===== config.mk =====
export PLATFORM = ihp-sg13g2
export DESIGN_NAME = alu_arbiter
export DESIGN_NICKNAME = d
export VERILOG_FILES = /design/src/rtl/alu_arbiter_pkg.sv /design/src/rtl/alu_arbiter_alu.sv /design/src/rtl/alu_arbiter.sv
export SDC_FILE = /design/constraint.sdc
export NUM_CORES = 1
export LEC_CHECK = 0
export BUFFER_PORTS_ARGS = -buffer_cell sg13g2_buf_4
export CAP_MARGIN = 25
export CORE_MARGIN = 25
export CORE_UTILIZATION = 50
export CTS_CLUSTER_DIAMETER = 40
export DETAILED_ROUTE_END_ITERATION = 6
export GPL_TIMING_DRIVEN = 0
export PLACE_DENSITY = 0.73
export SYNTH_ARGS = -nofsm -noshare
export SYNTH_HDL_FRONTEND = slang
export SYNTH_SLANG_ARGS = --single-unit
export TNS_END_PERCENT = 30

===== constraint.sdc =====
create_clock -name clk -period 2.5 [get_ports clk]
set_clock_uncertainty 0.1 [all_clocks]
set_input_delay 0.25 -clock clk [delete_from_list [all_inputs] [get_ports clk]]
set_output_delay 0.25 -clock clk [all_outputs]
set_load 0.05 [all_outputs]

===== src/rtl/alu_arbiter_pkg.sv =====
// Shared types and constants for the two-requester ALU arbiter and its ALU.
package alu_arbiter_pkg;

    typedef enum logic [1:0] {
        IDLE = 2'd0,
        EXEC = 2'd1,
        RESP = 2'd2
    } state_t;

    localparam int DATA_W_DEF = 4;
    localparam int OP_W_DEF   = 3;

    // Bit positions inside the 2-bit condition-code result.
    localparam int CARRY = 1;
    localparam int OVF   = 0;

    localparam logic [2:0] OP_AND = 3'd0;
    localparam logic [2:0] OP_OR  = 3'd1;
    localparam logic [2:0] OP_XOR = 3'd2;
    localparam logic [2:0] OP_NOT = 3'd3;
    localparam logic [2:0] OP_SHL = 3'd4;
    localparam logic [2:0] OP_SHR = 3'd5;
    localparam logic [2:0] OP_SUB = 3'd6;
    localparam logic [2:0] OP_ADD = 3'd7;

endpackage


===== src/rtl/alu_arbiter_alu.sv =====
// Combinational ALU: result and {carry, overflow} from two operands and an opcode.
// Zero latency, no flow control.
module alu_arbiter_alu
    import alu_arbiter_pkg::*;
#(
    parameter int DATA_W = DATA_W_DEF,
    parameter int OP_W   = OP_W_DEF
) (
    input  logic [DATA_W-1:0] a,
    input  logic [DATA_W-1:0] b,
    input  logic [OP_W-1:0]   op,
    output logic [DATA_W-1:0] result,
    output logic [1:0]        ccr
);

    logic [DATA_W:0] sum;

    always_comb begin
        sum    = '0;
        result = '0;
        ccr    = 2'b00;
        case (op)
            OP_AND: result = a & b;
            OP_OR:  result = a | b;
            OP_XOR: result = a ^ b;
            OP_NOT: result = ~a;
            OP_SHL: begin
                result     = {a[DATA_W-2:0], 1'b0};
                ccr[CARRY] = a[DATA_W-1];
                ccr[OVF]   = a[DATA_W-1] ^ a[DATA_W-2];
            end
            OP_SHR: begin
                result     = {1'b0, a[DATA_W-1:1]};
                ccr[CARRY] = a[0];
            end
            OP_SUB: begin
                // Carry reports the borrow out of the unsigned subtraction.
                sum        = {1'b0, a} - {1'b0, b};
                result     = sum[DATA_W-1:0];
                ccr[CARRY] = sum[DATA_W];
                ccr[OVF]   = (a[DATA_W-1] != b[DATA_W-1]) && (result[DATA_W-1] != a[DATA_W-1]);
            end
            OP_ADD: begin
                sum        = {1'b0, a} + {1'b0, b};
                result     = sum[DATA_W-1:0];
                ccr[CARRY] = sum[DATA_W];
                ccr[OVF]   = (a[DATA_W-1] == b[DATA_W-1]) && (result[DATA_W-1] != a[DATA_W-1]);
            end
            default: result = '0;
        endcase
    end

endmodule


===== src/rtl/alu_arbiter.sv =====
// Round-robin arbiter sharing one ALU between two requesters; 2 cycles request->response, 1 op per 3 cycles.
// Backpressure: req_ready only in IDLE; the response holds in RESP until the granted rsp_ready bit is high.
module alu_arbiter
    import alu_arbiter_pkg::*;
#(
    parameter int DATA_W = DATA_W_DEF,
    parameter int OP_W   = OP_W_DEF
) (
    input  logic              clk,
    input  logic              reset_n,
    input  logic [1:0]        req_valid,
    output logic [1:0]        req_ready,
    input  logic [2*DATA_W-1:0] req_a,
    input  logic [2*DATA_W-1:0] req_b,
    input  logic [2*OP_W-1:0] req_op,
    output logic [1:0]        rsp_valid,
    input  logic [1:0]        rsp_ready,
    output logic [DATA_W-1:0] rsp_result,
    output logic [1:0]        rsp_ccr,
    output logic              busy,
    output logic [7:0]        op_count
);

    state_t            state;
    logic              last_grant;
    logic              gnt;
    logic              gnt_id;
    logic [DATA_W-1:0] a_q;
    logic [DATA_W-1:0] b_q;
    logic [OP_W-1:0]   op_q;
    logic [DATA_W-1:0] result_q;
    logic [1:0]        ccr_q;
    logic [DATA_W-1:0] alu_result;
    logic [1:0]        alu_ccr;
    logic [1:0]        rsp_valid_q;
    logic              busy_q;

    // On a tie the requester that did not win last time goes first.
    always_comb begin
        gnt       = 1'b0;
        req_ready = 2'b00;
        if (req_valid == 2'b11) begin
            gnt = ~last_grant;
        end else if (!req_valid[0]) begin
            gnt = 1'b1;
        end
        if (reset_n && (state == IDLE) && req_valid[gnt]) begin
            req_ready[gnt] = 1'b1;
        end
    end

    always_ff @(posedge clk) begin
        if (!reset_n) begin
            state       <= IDLE;
            last_grant  <= 1'b1;
            gnt_id      <= 1'b0;
            a_q         <= '0;
            b_q         <= '0;
            op_q        <= '0;
            result_q    <= '0;
            ccr_q       <= 2'b00;
            rsp_valid_q <= 2'b00;
            busy_q      <= 1'b0;
            op_count    <= 8'd0;
        end else begin
            case (state)
                IDLE: begin
                    if (|req_ready) begin
                        gnt_id <= gnt;
                        a_q    <= gnt ? req_a[2*DATA_W-1:DATA_W] : req_a[DATA_W-1:0];
                        b_q    <= gnt ? req_b[2*DATA_W-1:DATA_W] : req_b[DATA_W-1:0];
                        op_q   <= gnt ? req_op[2*OP_W-1:OP_W] : req_op[OP_W-1:0];
                        busy_q <= 1'b1;
                        state  <= EXEC;
                    end
                end
                EXEC: begin
                    result_q    <= alu_result;
                    ccr_q       <= alu_ccr;
                    rsp_valid_q <= gnt_id ? 2'b10 : 2'b01;
                    state       <= RESP;
                end
                RESP: begin
                    if (rsp_ready[gnt_id]) begin
                        last_grant  <= gnt_id;
                        op_count    <= op_count + 8'd1;
                        rsp_valid_q <= 2'b00;
                        busy_q      <= 1'b0;
                        state       <= IDLE;
                    end
                end
                default: state <= IDLE;
            endcase
        end
    end

    assign rsp_valid  = rsp_valid_q;
    assign busy       = busy_q;
    assign rsp_result = (|rsp_valid_q) ? result_q : '0;
    assign rsp_ccr    = (|rsp_valid_q) ? ccr_q : 2'b00;

    alu_arbiter_alu #(
        .DATA_W (DATA_W),
        .OP_W   (OP_W)
    ) u_alu (
        .a      (a_q),
        .b      (b_q),
        .op     (op_q),
        .result (alu_result),
        .ccr    (alu_ccr)
    );

endmodule

== Yosys cells after proc, flatten, opt, wreduce, memory -nomap -nowiden ==
Cells that the tools add are included.

* Magnitude comparators: 3
* Bitwise logic cells: 6
* Equality and inequality tests: 16
* Reductions and logical operators: 16
* Muxes and demuxes: 25
* Add/sub/neg operators: 3

{| class="wikitable"
|+ Operator list
! cell !! number
|-
| $pmux W4 S8 || 1
|-
| $eq A3 B3 Y1 const B || 4
|-
| $mux W4 || 3
|-
| $mux W2 || 5
|-
| $mux W1 || 9
|-
| $add A8 B1 Y8 const B || 1
|-
| $reduce_and A2 Y1 || 4
|-
| $eq A3 B2 Y1 const B || 2
|-
| $pmux W2 S3 || 1
|-
| $add A4 B4 Y5 || 1
|-
| $logic_and A1 B1 Y1 || 5
|-
| $sub A4 B4 Y5 || 1
|-
| $and A4 B4 Y4 || 1
|-
| $eq A2 B2 Y1 const B || 2
|-
| $lt A1 B2 Y1 const B || 2
|-
| $not A4 Y4 || 1
|-
| $or A4 B4 Y4 || 1
|-
| $pmux W1 S4 || 1
|-
| $pmux W2 S2 || 1
|-
| $reduce_bool A2 Y1 || 2
|-
| $reduce_or A2 Y1 || 2
|-
| $xor A4 B4 Y4 || 1
|-
| $eq A3 B1 Y1 const B || 1
|-
| $logic_not A3 Y1 || 1
|-
| 14 further kinds || 16
|}

* Register bits: 32
* Input port bits: 28
* Output and inout port bits: 19
* Word-level logic and storage cells: 80

== Logic depth before layout (Yosys ltp) ==
Gate-level depths: netlist of run 1.

* Depth in word-level cells: 10
* Depth in mapped cells: 7
* Depth with buffers taken out: 5

== By module ==
From an unflattened synthesis of run 1, not the netlist that was laid out.

* Cell total of the unflattened synthesis: 287
* Area, all modules: 4013.2 sq um

{| class="wikitable"
|+ By module, submodules not included
! module !! times used !! seq. area each (sq um) !! cells each !! area an instance (sq um)
|-
| alu_arbiter || 1 || 1567.6 || 170 || 2823.2
|-
| alu_arbiter_alu || 1 || 0.0 || 117 || 1190.1
|}

== Least setup slack after synthesis of run 1 ==
No wires, ideal clock.

* Kind: input-to-output
* From: in reset_n
* To: out req_ready[0]
* Data required time: 2150 ps
* Arrival: 1108 ps
* Path slack: 1042 ps
* Buffers on the path: 1
* Stages: 4
* Cell sequence: buf_16 > inv_8 > nor4_2 > nor2b_1

* Cells in the longest elaborated chain, start to end: 3

{| class="wikitable"
|+ RTL lines
! what !! line !! text
|-
| start, declared || alu_arbiter.sv:10 || <nowiki>input logic reset_n,</nowiki>
|-
| $logic_and A1 B1 Y1 (2 in a row) || alu_arbiter.sv:47 || <nowiki>if (reset_n && (state == IDLE) && req_valid[gnt]) begin</nowiki>
|-
| $mux W2 || alu_arbiter.sv:47 ||
|-
| end, declared || alu_arbiter.sv:12 || <nowiki>output logic [1:0] req_ready,</nowiki>
|}

Every way passes these cells.

== Worst setup path after layout of run 1 ==
* From: in reset_n
* To: out req_ready[1]

The elaborated chain is that of the path after synthesis.

==> results of run 1 <==
## cells in the final DEF, fill, tap and decap left out, types with 4 or more instances in the layout
cell / Yosys / routed
buf_4: 1 / 55
nor2_1: 41 / 41
dfrbpq_1: 32 / 32
tiehi: 1 / 32
buf_1: 8 / 28
a21oi_1: 23 / 23
o21ai_1: 21 / 21
nand2_1: 16 / 16
mux2_1: 15 / 15
nor2b_1: 14 / 14
nor3_1: 13 / 13
nand2b_1: 12 / 12
xor2_1: 11 / 11
nand3_1: 10 / 10
inv_1: 8 / 8
or2_1: 6 / 6
buf_2: 5 / 5
buf_8: 5 / 5
a21oi_2: 5 / 5
nand3b_1: 5 / 5
nand4_1: 5 / 5
and2_1: 4 / 4
a21o_1: 4 / 4
and4_1: 4 / 4
## how the worst max path moves through the flow
stage              endpoint  slack [ps]
2_1_floorplan  req_ready[0]        1040
3_3_place_gp   req_ready[1]         950
3_5_place_dp   req_ready[1]         520
4_1_cts        req_ready[1]         520
5_1_grt        req_ready[1]         440
6_report       req_ready[1]         550
## per-layer routing
layer | vias to the layer above | GRT usage
Metal5 | - | 0
Metal1 | 1206 | -
Metal2 | 990 | 0.164
Metal3 | 33 | 0.103
Metal4 | 0 | 0
## critical path: cells and delay by family
kind | cells | cell delay [ps]
buffers and inverters | 7 | 1020
AND/OR/NAND/NOR | 2 | 330
## final cells by class
cell class / count / area (um^2)
Buffer: 20 / 281
Tie cell: 32 / 232
Clock buffer: 9 / 131
Inverter: 11 / 76.2
Fill cell: 429 / 2900
Sequential cell: 32 / 1570
Multi-Input combinational cell: 227 / 2330
Timing Repair Buffer: 65 / 798
## power by group through the flow
stage	logic (mW)	registers, mW	clock network [mW]
floorplan	0.163	0.754	0
global placement	0.233	0.750	0
detailed placement	0.247	0.751	0
CTS	0.248	0.743	0.256
global route	0.273	0.745	0.282
finish	0.249	0.743	0.246
## through the flow
step / worst slack, ps / area, um^2
floorplan: 1040 / 4480
global placement: 949 / 5140
detailed placement: 521 / 5280
CTS: 517 / 5410
global route: 436 / 5410
finish: 548 / 5410
## cell families after synthesis
| logic type | count (synthesis) |
|---|---|
| mux | 15 |
| simple gates | 141 |
| other cells | 1 |
| buf+inv | 31 |
| compound gates | 58 |
| xor+xnor | 13 |
| flops | 32 |
## sequential cells by signal, summed over array words and instances (netlist names), 2 cells and up
name,cells
op_count,8
result_q,4
ccr_q,2
rsp_valid,2
op_q,3
a_q,4
state,2
b_q,4
==> out/summary.txt, run 1 <==
status - finished, final reports clean
Peak VDD IR - 3.96 mV
NetSw - 0.260 mW
CTS buffer count - 9
clock sinks - 32
remaining global-route overflow - 0
R2R depth - 7
Worst-Skew Late Latency - 220 ps
CP required - 2150 ps
Hold Path Class - primary input to flop
WL/cell - 22.9 um
final setup fails - 0
largest family of logic cells by synthesized area - simple AND/OR/NAND/NOR gates
Max Freq - 512 MHz
core area - 8320 um^2
RSZ-0062 raised after global routing - false
Synth top cells by count - 41 x nor2_1, 32 x dfrbpq_1, 23 x a21oi_1, 21 x o21ai_1, 16 x nand2_1
synthesized area per cell - 14.6 um^2
drt via density - 5.63
XOR/XNOR Fraction of Synth Area - 0.0443
Max Cap Violations - 0
Worst Setup End Kind - output port
# rows - 24
Tcrit/Tclk final - 0.781
PD cells - 229 nW/um^2
final WL - 9.09 mm
FF-to-FF setup slack - 970 ps
Final GP Congestion - 0.505
clk slew on worst S/H paths - 40 ps
Die Height - 142 um
max-fanout violation count - 0
tap cells - 0
global-route wire length before repair - 14.6 mm
post_cts resized - 0
total power - 1.24 mW
share of cells above drive strength 1 - 0.194
Synth Register Bits - 32
Compound-Gate Fraction of Synth Area - 0.138
vias in the first global route - 2,386
placed cells - 387
GRT Util Overall - 0.0651
DRC - 0
Metal2 WL - 4.83 mm
Metal4 WL - 166 um
Critical Path, Cell by Cell - buf_16 > buf_1 > inv_8 > nor4_2 > buf_1 > buf_8 > buf_1 > and2_1 > buf_4
post-synthesis simple-gate area fraction - 0.300
slowest cell delay on critical path - 230 ps
YS warnings - 1
Vias - 2,229
Crit. Startpoint - reset_n
Worst Path Arrival - 1600 ps
fin crit period - 1950 ps
Critical Path Fanout Max - 8
initial core utilization - 0.512
TritonCTS clock tree - done
sequential share of power - 0.600
FF-to-FF Start - b_q[2]$_SDFFE_PN0P_
Die ar. - 20,200 um^2
Slew headroom - 0.846
Final nets - 426
final core utilization - 0.651
hold path cells - 3
Max Used Layer - Metal4
pins over their slew limit - 0
Hold WS - 88.3 ps
critical path class - primary input to output port
Post-CTS Repair Setup Buffers - 0
r2r endpoint - result_q[3]$_SDFFE_PN0P_
dominant cells by area after synthesis - dfrbpq_1 37%, nor2_1 7.0%, mux2_1 6.4%, a21oi_1 4.9%, o21ai_1 4.5%
Inserted Diodes - 0
Buffers on Ports - 45
drt first pass iters - 4
post-synthesis instance area - 4260 um^2
Syn-to-layout area delta - 27.1%
fin cells - 396
Final ANT Viol Nets - 0
Root Buffer - buf_4
largest net degree at the start of global routing - 9
I/O Pins - 47
leading area contributor after synthesis - dfrbpq_1
CP max stage cell - buf_1
multiplexer share of the synthesized area - 0.0639
Worst-Margin Slew - 385 ps
distinct cell type count of the synthesized netlist - 37
most used cell, CP - buf_1
initial antenna violation count - 0
CTS Buffer Depth - 2
# hold bufs at CTS - 0
Post-Synthesis Cells - 291
Main synth FF type - dfrbpq_1
WL Metal3 - 4.09 mm
dpl hpwl - 7.43 mm
DRT iter0 DRCs - 150
Clk network pwr share - 0.199
count leader, synth - nor2_1
Leakage - 216 nW
Min-Delay Startpoint - reset_n
register area share after synthesis - 0.368
internal power - 0.978 mW
H-tree levels - 3
endpoint of the worst hold path - ccr_q[0]$_SDFFE_PN0P_
Setup TNS Final - 0 ps
Switching Share - 0.210
Worst setup SP type - primary input
top cell type's share of synthesized area - 0.368
Comb power frac - 0.201
Final Hold Viols - 0
Die Width - 142 um
No activity file was read; power rests on OpenSTA's default activity.
==> run 2, diff against run 1 <==
--- a/config.mk
+++ b/config.mk
@@ -5,6 +5,7 @@
 export SDC_FILE = /design/constraint.sdc
 export NUM_CORES = 1
 export LEC_CHECK = 0
+export ABC_AREA = 1
 export BUFFER_PORTS_ARGS = -buffer_cell sg13g2_buf_4
 export CAP_MARGIN = 25
 export CORE_MARGIN = 25
@@ -12,7 +13,7 @@
 export CTS_CLUSTER_DIAMETER = 40
 export DETAILED_ROUTE_END_ITERATION = 6
 export GPL_TIMING_DRIVEN = 0
-export PLACE_DENSITY = 0.73
+export PLACE_DENSITY = 0.78
 export SYNTH_ARGS = -nofsm -noshare
 export SYNTH_HDL_FRONTEND = slang
 export SYNTH_SLANG_ARGS = --single-unit
==> constraint.sdc (replaced) <==
create_clock -name clk -period 1.6 [get_ports clk]
set_clock_uncertainty 0.1 [all_clocks]
set_input_delay 0.16 -clock clk [delete_from_list [all_inputs] [get_ports clk]]
set_output_delay 0.16 -clock clk [all_outputs]
set_load 0.05 [all_outputs]
==> run 2 against run 1 <==
Net effect: synthesized cell count fell by 5.8%; cell count fell by 6.8%; clock power rose by 57%; die area fell by 10%; global-route usage fell by 0.38 points; sequential cell count did not move; non-clock buffer count fell by 24; cell area fell by 13%; worst hold slack got worse by 68 ps; sequential share of layout area rose by 4.4 points; setup slack got worse by 400 ps; first-iteration DRC count fell by 8.7%; largest power group unchanged.
==> out/summary.txt, run 2 <==
Min-Delay Startpoint - req_op[0]
top cell type's share of synthesized area - 0.436 (+0.0683)
Die Height - 135 um (-5.3%)
status - finished, final reports clean
Final ANT Viol Nets - 0 (unchanged)
Critical Path Fanout Max - 8 (unchanged)
CTS Buffer Depth - 2 (unchanged)
DRC - 0 (unchanged)
GRT Util Overall - 0.0613 (-0.00379)
worst setup margin - 145 ps (-403 ps)
Die ar. - 18,200 um^2 (-10%)
pins over their slew limit - 0 (unchanged)
design area - 4700 um^2 (-13%)
Synth Register Bits - 32 (unchanged)
global-route wire length before repair - 12.2 mm (-16%)
final WL - 7.71 mm (-15%)
multiplexer share of the synthesized area - 0 (-0.0639)
drt via density - 5.24 (-6.8%)
max FFs per register - 8 (unchanged)
Worst Setup End Kind - output port
Hold Path Class - primary input to flop
Post-Place Worst Slack - 66.4 ps (-455 ps)
YS warnings - 1 (unchanged)
Metal4 WL - 147 um (-11%)
Syn-to-layout area delta - 31.0%
Tcrit/Tclk final - 0.909
Die Width - 135 um (-5.3%)
TritonCTS clock tree - done
Worst-Skew Late Latency - 220 ps (about the same)
Buffers on Ports - 45 (unchanged)
Worst setup SP type - flop
r2r endpoint - a_q[0]$_SDFFE_PN0P_
PD cells - 391 nW/um^2 (+71%)
Vias - 1,935 (-13%)
H-tree levels - 3 (unchanged)
dpl hpwl - 6.22 mm (-16%)
Comb power frac - 0.154 (-0.047)
post-synthesis simple-gate area fraction - 0.327 (+0.0273)
CP max stage cell - dfrbpq_1
Max Freq - 687 MHz
Final Hold Viols - 0 (unchanged)
R2R depth - 9 (+2)
RSZ-0062 raised after global routing - false
sequential share of power - 0.636 (+0.036)
Clk network pwr share - 0.210 (+0.011)
clk slew on worst S/H paths - 40 ps (about the same)
Main synth FF type - dfrbpq_1
initial core utilization - 0.514 (+0.00229)
Metal2 WL - 3.96 mm (-18%)
XOR/XNOR Fraction of Synth Area - 0.0162 (-0.0281)
fin crit period - 1460 ps
remaining global-route overflow - 0 (unchanged)
leading area contributor after synthesis - dfrbpq_1
internal power - 1.47 mW (+50%)
CTS buffer count - 9 (unchanged)
placed cells - 357 (-7.8%)
final setup fails - 0 (unchanged)
Synth top cells by count - 54 x nand2_1, 38 x nor2_1, 32 x dfrbpq_1, 30 x inv_1, 23 x a21oi_1
endpoint of the worst hold path - op_q[0]$_SDFFE_PN0P_
Final GP Congestion - 0.542 (+7.4%)
Setup TNS Final - 0 ps (unchanged)
clock sinks - 32 (unchanged)
Fillers - 381 (-11%)
count leader, synth - nand2_1
Root Buffer - buf_4
core area - 6990 um^2 (-16%)
largest net degree at the start of global routing - 9 (unchanged)
initial antenna violation count - 0 (unchanged)
drt first pass iters - 4 (unchanged)
Compound-Gate Fraction of Synth Area - 0.149 (+0.0109)
final core utilization - 0.674 (+0.0228)
NetSw - 0.371 mW (+42%)
WL/cell - 20.9 um (-8.9%)
share of cells above drive strength 1 - 0.184 (-0.0102)
register area share after synthesis - 0.436 (+0.0683)
Worst Path Arrival - 1200 ps (-400 ps)
most common cell after layout, fill and taps aside - buf_4
WL Metal3 - 3.60 mm (-12%)
tap cells - 0 (unchanged)
Top reg by flops - op_count
Critical Path, Cell by Cell - inv_1 > nand4_1 > buf_2 > buf_2 > nor2b_2 > buf_4 > buf_4
fin cells - 369 (-6.8%)
vias in the first global route - 2,018 (-15%)
DRT iter0 DRCs - 137 (-8.7%)
Worst-Margin Slew - 393 ps (+7.51 ps)
critical path class - flop to output port
Max Cap Violations - 0 (unchanged)
I/O Pins - 47 (unchanged)
Inserted Diodes - 0 (unchanged)
synthesized area per cell - 13.1 um^2 (-10%)
Slew headroom - 0.843 (-0.00300)
hold path cells - 3 (unchanged)
max-fanout violation count - 0 (unchanged)
# rows - 22 (-8.3%)
placed inst area - 4520 um^2 (-14%)
distinct cell type count of the synthesized netlist - 26 (-30%)
Leakage - 166 nW (-23%)
commonest cells after routing, fill and taps aside - 55 x buf_4, 54 x nand2_1, 38 x nor2_1
FF-to-FF Start - state[1]$_SDFFE_PN0P_
dominant cells by area after synthesis - dfrbpq_1 44%, nand2_1 11%, nor2_1 7.7%, a21oi_1 5.8%, inv_1 4.5%
post-synthesis instance area - 3590 um^2 (-16%)
Peak VDD IR - 6.99 mV (+76%)
FF-to-FF setup slack - 240 ps (-730 ps)
Final nets - 399 (-6.3%)
slowest cell delay on critical path - 190 ps (-40 ps)
Switching Share - 0.202 (-0.00842)
CP required - 1340 ps (-810 ps)
Post-Synthesis Cells - 274 (-5.8%)
largest family of logic cells by synthesized area - simple AND/OR/NAND/NOR gates
==> run 2: changes by cell type in the layout (fill, tap and decap cells not counted), sizes merged, moves of 5 or more <==
cell    previous run  this run
a21oi             28        23
a22oi              2        10
buf               94        67
inv               11        32
mux2              15         0
nand2             16        56
nand2b            13         5
nand3b             5         0
nor3              13        19
o21ai             21        16
or2                6         0
xor2              11         1
==> run 2: repair_timing <==
| item | 4_1_cts | 5_1_grt |
|---|---|---|
| hold buffers | 0 | 3 |
| endpoints found under the hold margin | 0 | 3 |
| setup buffers | 0 | 0 |
| setup endpoints to repair | 0 | 7 |
| resized for setup | 0 | 2 |
==> run 2: layout make-up <==
cell class	instances	area (um^2)	area share
Buffer	6	70.8	0.0150
Clock buffer	9	131	0.0278
Inverter	32	178	0.0378
Multi-Input combinational cell	203	1770	0.376
Sequential cell	32	1570	0.333
Tie cell	32	232	0.0494
Timing Repair Buffer	55	757	0.161
==> run 2: logic make-up (layout without fill, tap and decap cells) <==
group	Yosys count	after routing
AOI/OAI and AO/OA	54	54
xor gates and xnor gates	4	4
buffers and inverters	38	102
DFF	32	32
other	1	32
and+or+nand+nor	145	145
==> run 2: metrics by stage <==
step           hold slack [ps]  power [mW]
6_report                  20.7        1.84
5_1_grt                  0.516        1.92
4_1_cts                 0.0212        1.84
3_5_place_dp               215        1.46
3_3_place_gp               199        1.45
2_1_floorplan              174        1.35
==> run 2: layer usage <==
| layer | GRT usage | vias to the layer above | share of wire |
|---|---|---|---|
| Metal2 | 0.144 | 820 | 0.51 |
| Metal4 | 0 | 0 | 0.019 |
| Metal3 | 0.105 | 32 | 0.47 |
| Metal1 | - | 1083 | - |
| Metal5 | 0 | - | 0 |
==> run 2: power by group through the flow <==
| stage | logic, mW | registers (mW) | clock network [mW] |
|---|---|---|---|
| CTS | 0.277 | 1.17 | 0.398 |
| global route | 0.316 | 1.17 | 0.432 |
| global placement | 0.268 | 1.18 | 0 |
| floorplan | 0.165 | 1.19 | 0 |
| finish | 0.283 | 1.17 | 0.387 |
| detailed placement | 0.276 | 1.18 | 0 |
==> run 2: worst max-delay path by stage <==
stage / startpoint / to / slack [ps] / cells after the start
floorplan: op_count[2]$_SDFFE_PN0P_ / op_count[7]$_SDFFE_PN0P_ / 450 / 7
global placement: rsp_ready[0] / op_count[5]$_SDFFE_PN0P_ / 320 / 10
detailed placement: req_valid[1] / a_q[0]$_SDFFE_PN0P_ / 70 / 11
CTS: state[1]$_SDFFE_PN0P_ / req_ready[1] / 80 / 7
global route: state[1]$_SDFFE_PN0P_ / req_ready[1] / 20 / 7
finish: state[1]$_SDFFE_PN0P_ / req_ready[1] / 140 / 7
==> run 2: critical path: cells and delay by family (launching register included) <==
kind	cells	cell delay, ps
and+or+nand+nor	2	250
DFF	1	190
buffers and inverters	5	540
==> run 3, diff against run 2 <==
--- a/config.mk
+++ b/config.mk
@@ -8,6 +8,7 @@
 export ABC_AREA = 1
 export BUFFER_PORTS_ARGS = -buffer_cell sg13g2_buf_4
 export CAP_MARGIN = 25
+export CORE_ASPECT_RATIO = 1.4
 export CORE_MARGIN = 25
 export CORE_UTILIZATION = 50
 export CTS_CLUSTER_DIAMETER = 40
==> run 3 against run 2 <==
Net effect: sequential power about the same; non-clock buffer count rose by 2; largest cell class unchanged; critical endpoint unchanged; critical path type unchanged; sequential cell count is the same; wire length grew 1.2%; via count rose by 3.5%.
==> out/summary.txt, run 3 (synthesis gave the netlist of run 2 again) <==
initial antenna violation count - 0 (unchanged)
global-route wire length before repair - 12.5 mm (+2.2%)
Peak VDD IR - 4.43 mV (-37%)
Die Height - 150 um (+12%)
status - finished, final reports clean
tap cells - 0 (unchanged)
Max Cap Violations - 0 (unchanged)
DRC - 0 (unchanged)
vias in the first global route - 2,016 (-0.099%)
GR Metal2 Demand/Resource - 0.176 (+0.0316)
pins over their slew limit - 0 (unchanged)
routing usage on Metal3 - 0.0875 (-0.0179)
core area - 6980 um^2 (about the same)
CP required - 1340 ps (about the same)
# rows - 26 (+18%)
Final nets - 401 (+0.50%)
Slew headroom - 0.823 (-0.0205)
Die Width - 122 um (-9.7%)
Die ar. - 18,300 um^2 (+0.66%)
GRT Util Overall - 0.0632 (+0.00189)
Worst-Margin Slew - 444 ps (+51.3 ps)
TritonCTS clock tree - done
Fillers - 388 (+1.8%)
clk slew on worst S/H paths - 40 ps (about the same)
CTS Buffer Depth - 2 (unchanged)
Hold Path Class - primary input to flop
busiest grt layer - Metal2
drt first pass iters - 4 (unchanged)
Max Freq - 669 MHz (-2.7%)
remaining global-route overflow - 0 (unchanged)
Metal2 WL - 4.55 mm (+15%)
Root Buffer - buf_4
Buffers on Ports - 45 (unchanged)
Critical Path Fanout Max - 8 (unchanged)
Final ANT Viol Nets - 0 (unchanged)
RSZ-0062 raised after global routing - false
Metal4 WL - 184 um (+25%)
drt via density - 5.40 (+2.9%)
dpl hpwl - 6.38 mm (+2.5%)
WL Metal3 - 3.06 mm (-15%)
critical path class - flop to output port
Top reg by flops - op_count
Metal4 global-route usage - 0 (unchanged)
Worst Setup End Kind - output port
final WL - 7.80 mm (+1.2%)
total power - 1.85 mW (+0.55%)
Vias - 2,002 (+3.5%)
commonest cells after routing, fill and taps aside - 56 x buf_4, 54 x nand2_1, 38 x nor2_1
Leakage - 161 nW (-3.0%)
Worst setup SP type - flop
most common cell after layout, fill and taps aside - buf_4
final setup fails - 0 (unchanged)
initial core utilization - 0.515 (about the same)
Final GP Congestion - 0.501 (-7.5%)
Post-Place Worst Slack - 33.6 ps (-32.8 ps)
Worst Path Arrival - 1240 ps (+40 ps)
design area - 4740 um^2 (+0.73%)
Syn-to-layout area delta - 31.9%
max FFs per register - 8 (unchanged)
fin crit period - 1500 ps (+40.3 ps)
WL/cell - 21.0 um (+0.64%)
Final Hold Viols - 0 (unchanged)
Tcrit/Tclk final - 0.935 (+0.0252)
DRT iter0 DRCs - 132 (-3.6%)
Worst-Skew Late Latency - 220 ps (about the same)
clock sinks - 32 (unchanged)
placed inst area - 4520 um^2 (unchanged)
Inserted Diodes - 0 (unchanged)
Setup TNS Final - 0 ps (unchanged)
worst setup margin - 105 ps (-40.3 ps)
I/O Pins - 47 (unchanged)
max-fanout violation count - 0 (unchanged)
final core utilization - 0.679 (+0.00529)
PD cells - 390 nW/um^2 (-0.18%)
CTS buffer count - 9 (unchanged)
share of cells above drive strength 1 - 0.183 (-0.000993)
largest net degree at the start of global routing - 9 (unchanged)
H-tree levels - 3 (unchanged)
[run 3: changes by cell type in the layout (fill, tap and decap cells not counted), sizes merged]
cell and change:
buf +2
[run 3: power breakdown]
group          switching, mW  internal (mW)  total [mW]
registers             0.0262           1.14        1.17
logic                  0.165          0.124       0.290
clock network          0.185          0.205       0.390
[run 3: repair_timing]
item                                    CTS  global route
pin swaps                                 1             1
hold endpoints to repair                  0             5
hold buffers                              0             3
setup buffers                             0             2
resized for setup                         3             2
endpoints found under the setup margin    1             1
[run 3: worst max-delay path, cell delays in order, from the launching register on]
cell,delay [ps]
dfrbpq_1,200
inv_1,50
nand4_1,130
buf_2,110
buf_4,100
nor2b_2,90
buf_4,120
buf_4,120
buf_8,100
[run 3: final timing paths]
path	from	to	slack, ps	depth (start not counted)
worst max register to register	op_q[2]$_SDFFE_PN0P_	result_q[3]$_SDFFE_PN0P_	240	8
worst min-delay path	req_b[0]	b_q[0]$_SDFFE_PN0P_	20	3
worst min register to register	busy$_SDFFE_PN0P_	busy$_SDFFE_PN0P_	210	2
worst max-delay path	state[1]$_SDFFE_PN0P_	req_ready[1]	100	8
[run 3: area by class of cell]
type	instances	area (um^2)	area share
buffer	6	70.8	0.0149
tie	32	232	0.0490
timing repair buffer	57	791	0.167
inverter	32	178	0.0375
multi-input combinational	203	1770	0.373
sequential	32	1570	0.331
clock buffer	9	131	0.0276
[run 3: stage by stage]
| step | hold slack [ps] | cells |
|---|---|---|
| floorplan | 174 | 305 |
| global placement | 199 | 350 |
| detailed placement | 204 | 357 |
| CTS | 0.524 | 366 |
| global route | 0.480 | 371 |
| finish | 17.3 | 371 |
[run 3: metal layers]
metal / share of wire / up-vias
Metal3: 0.39 / 38
Metal5: 0 / -
Metal4: 0.024 / 0
Metal1: - / 1094
Metal2: 0.58 / 870
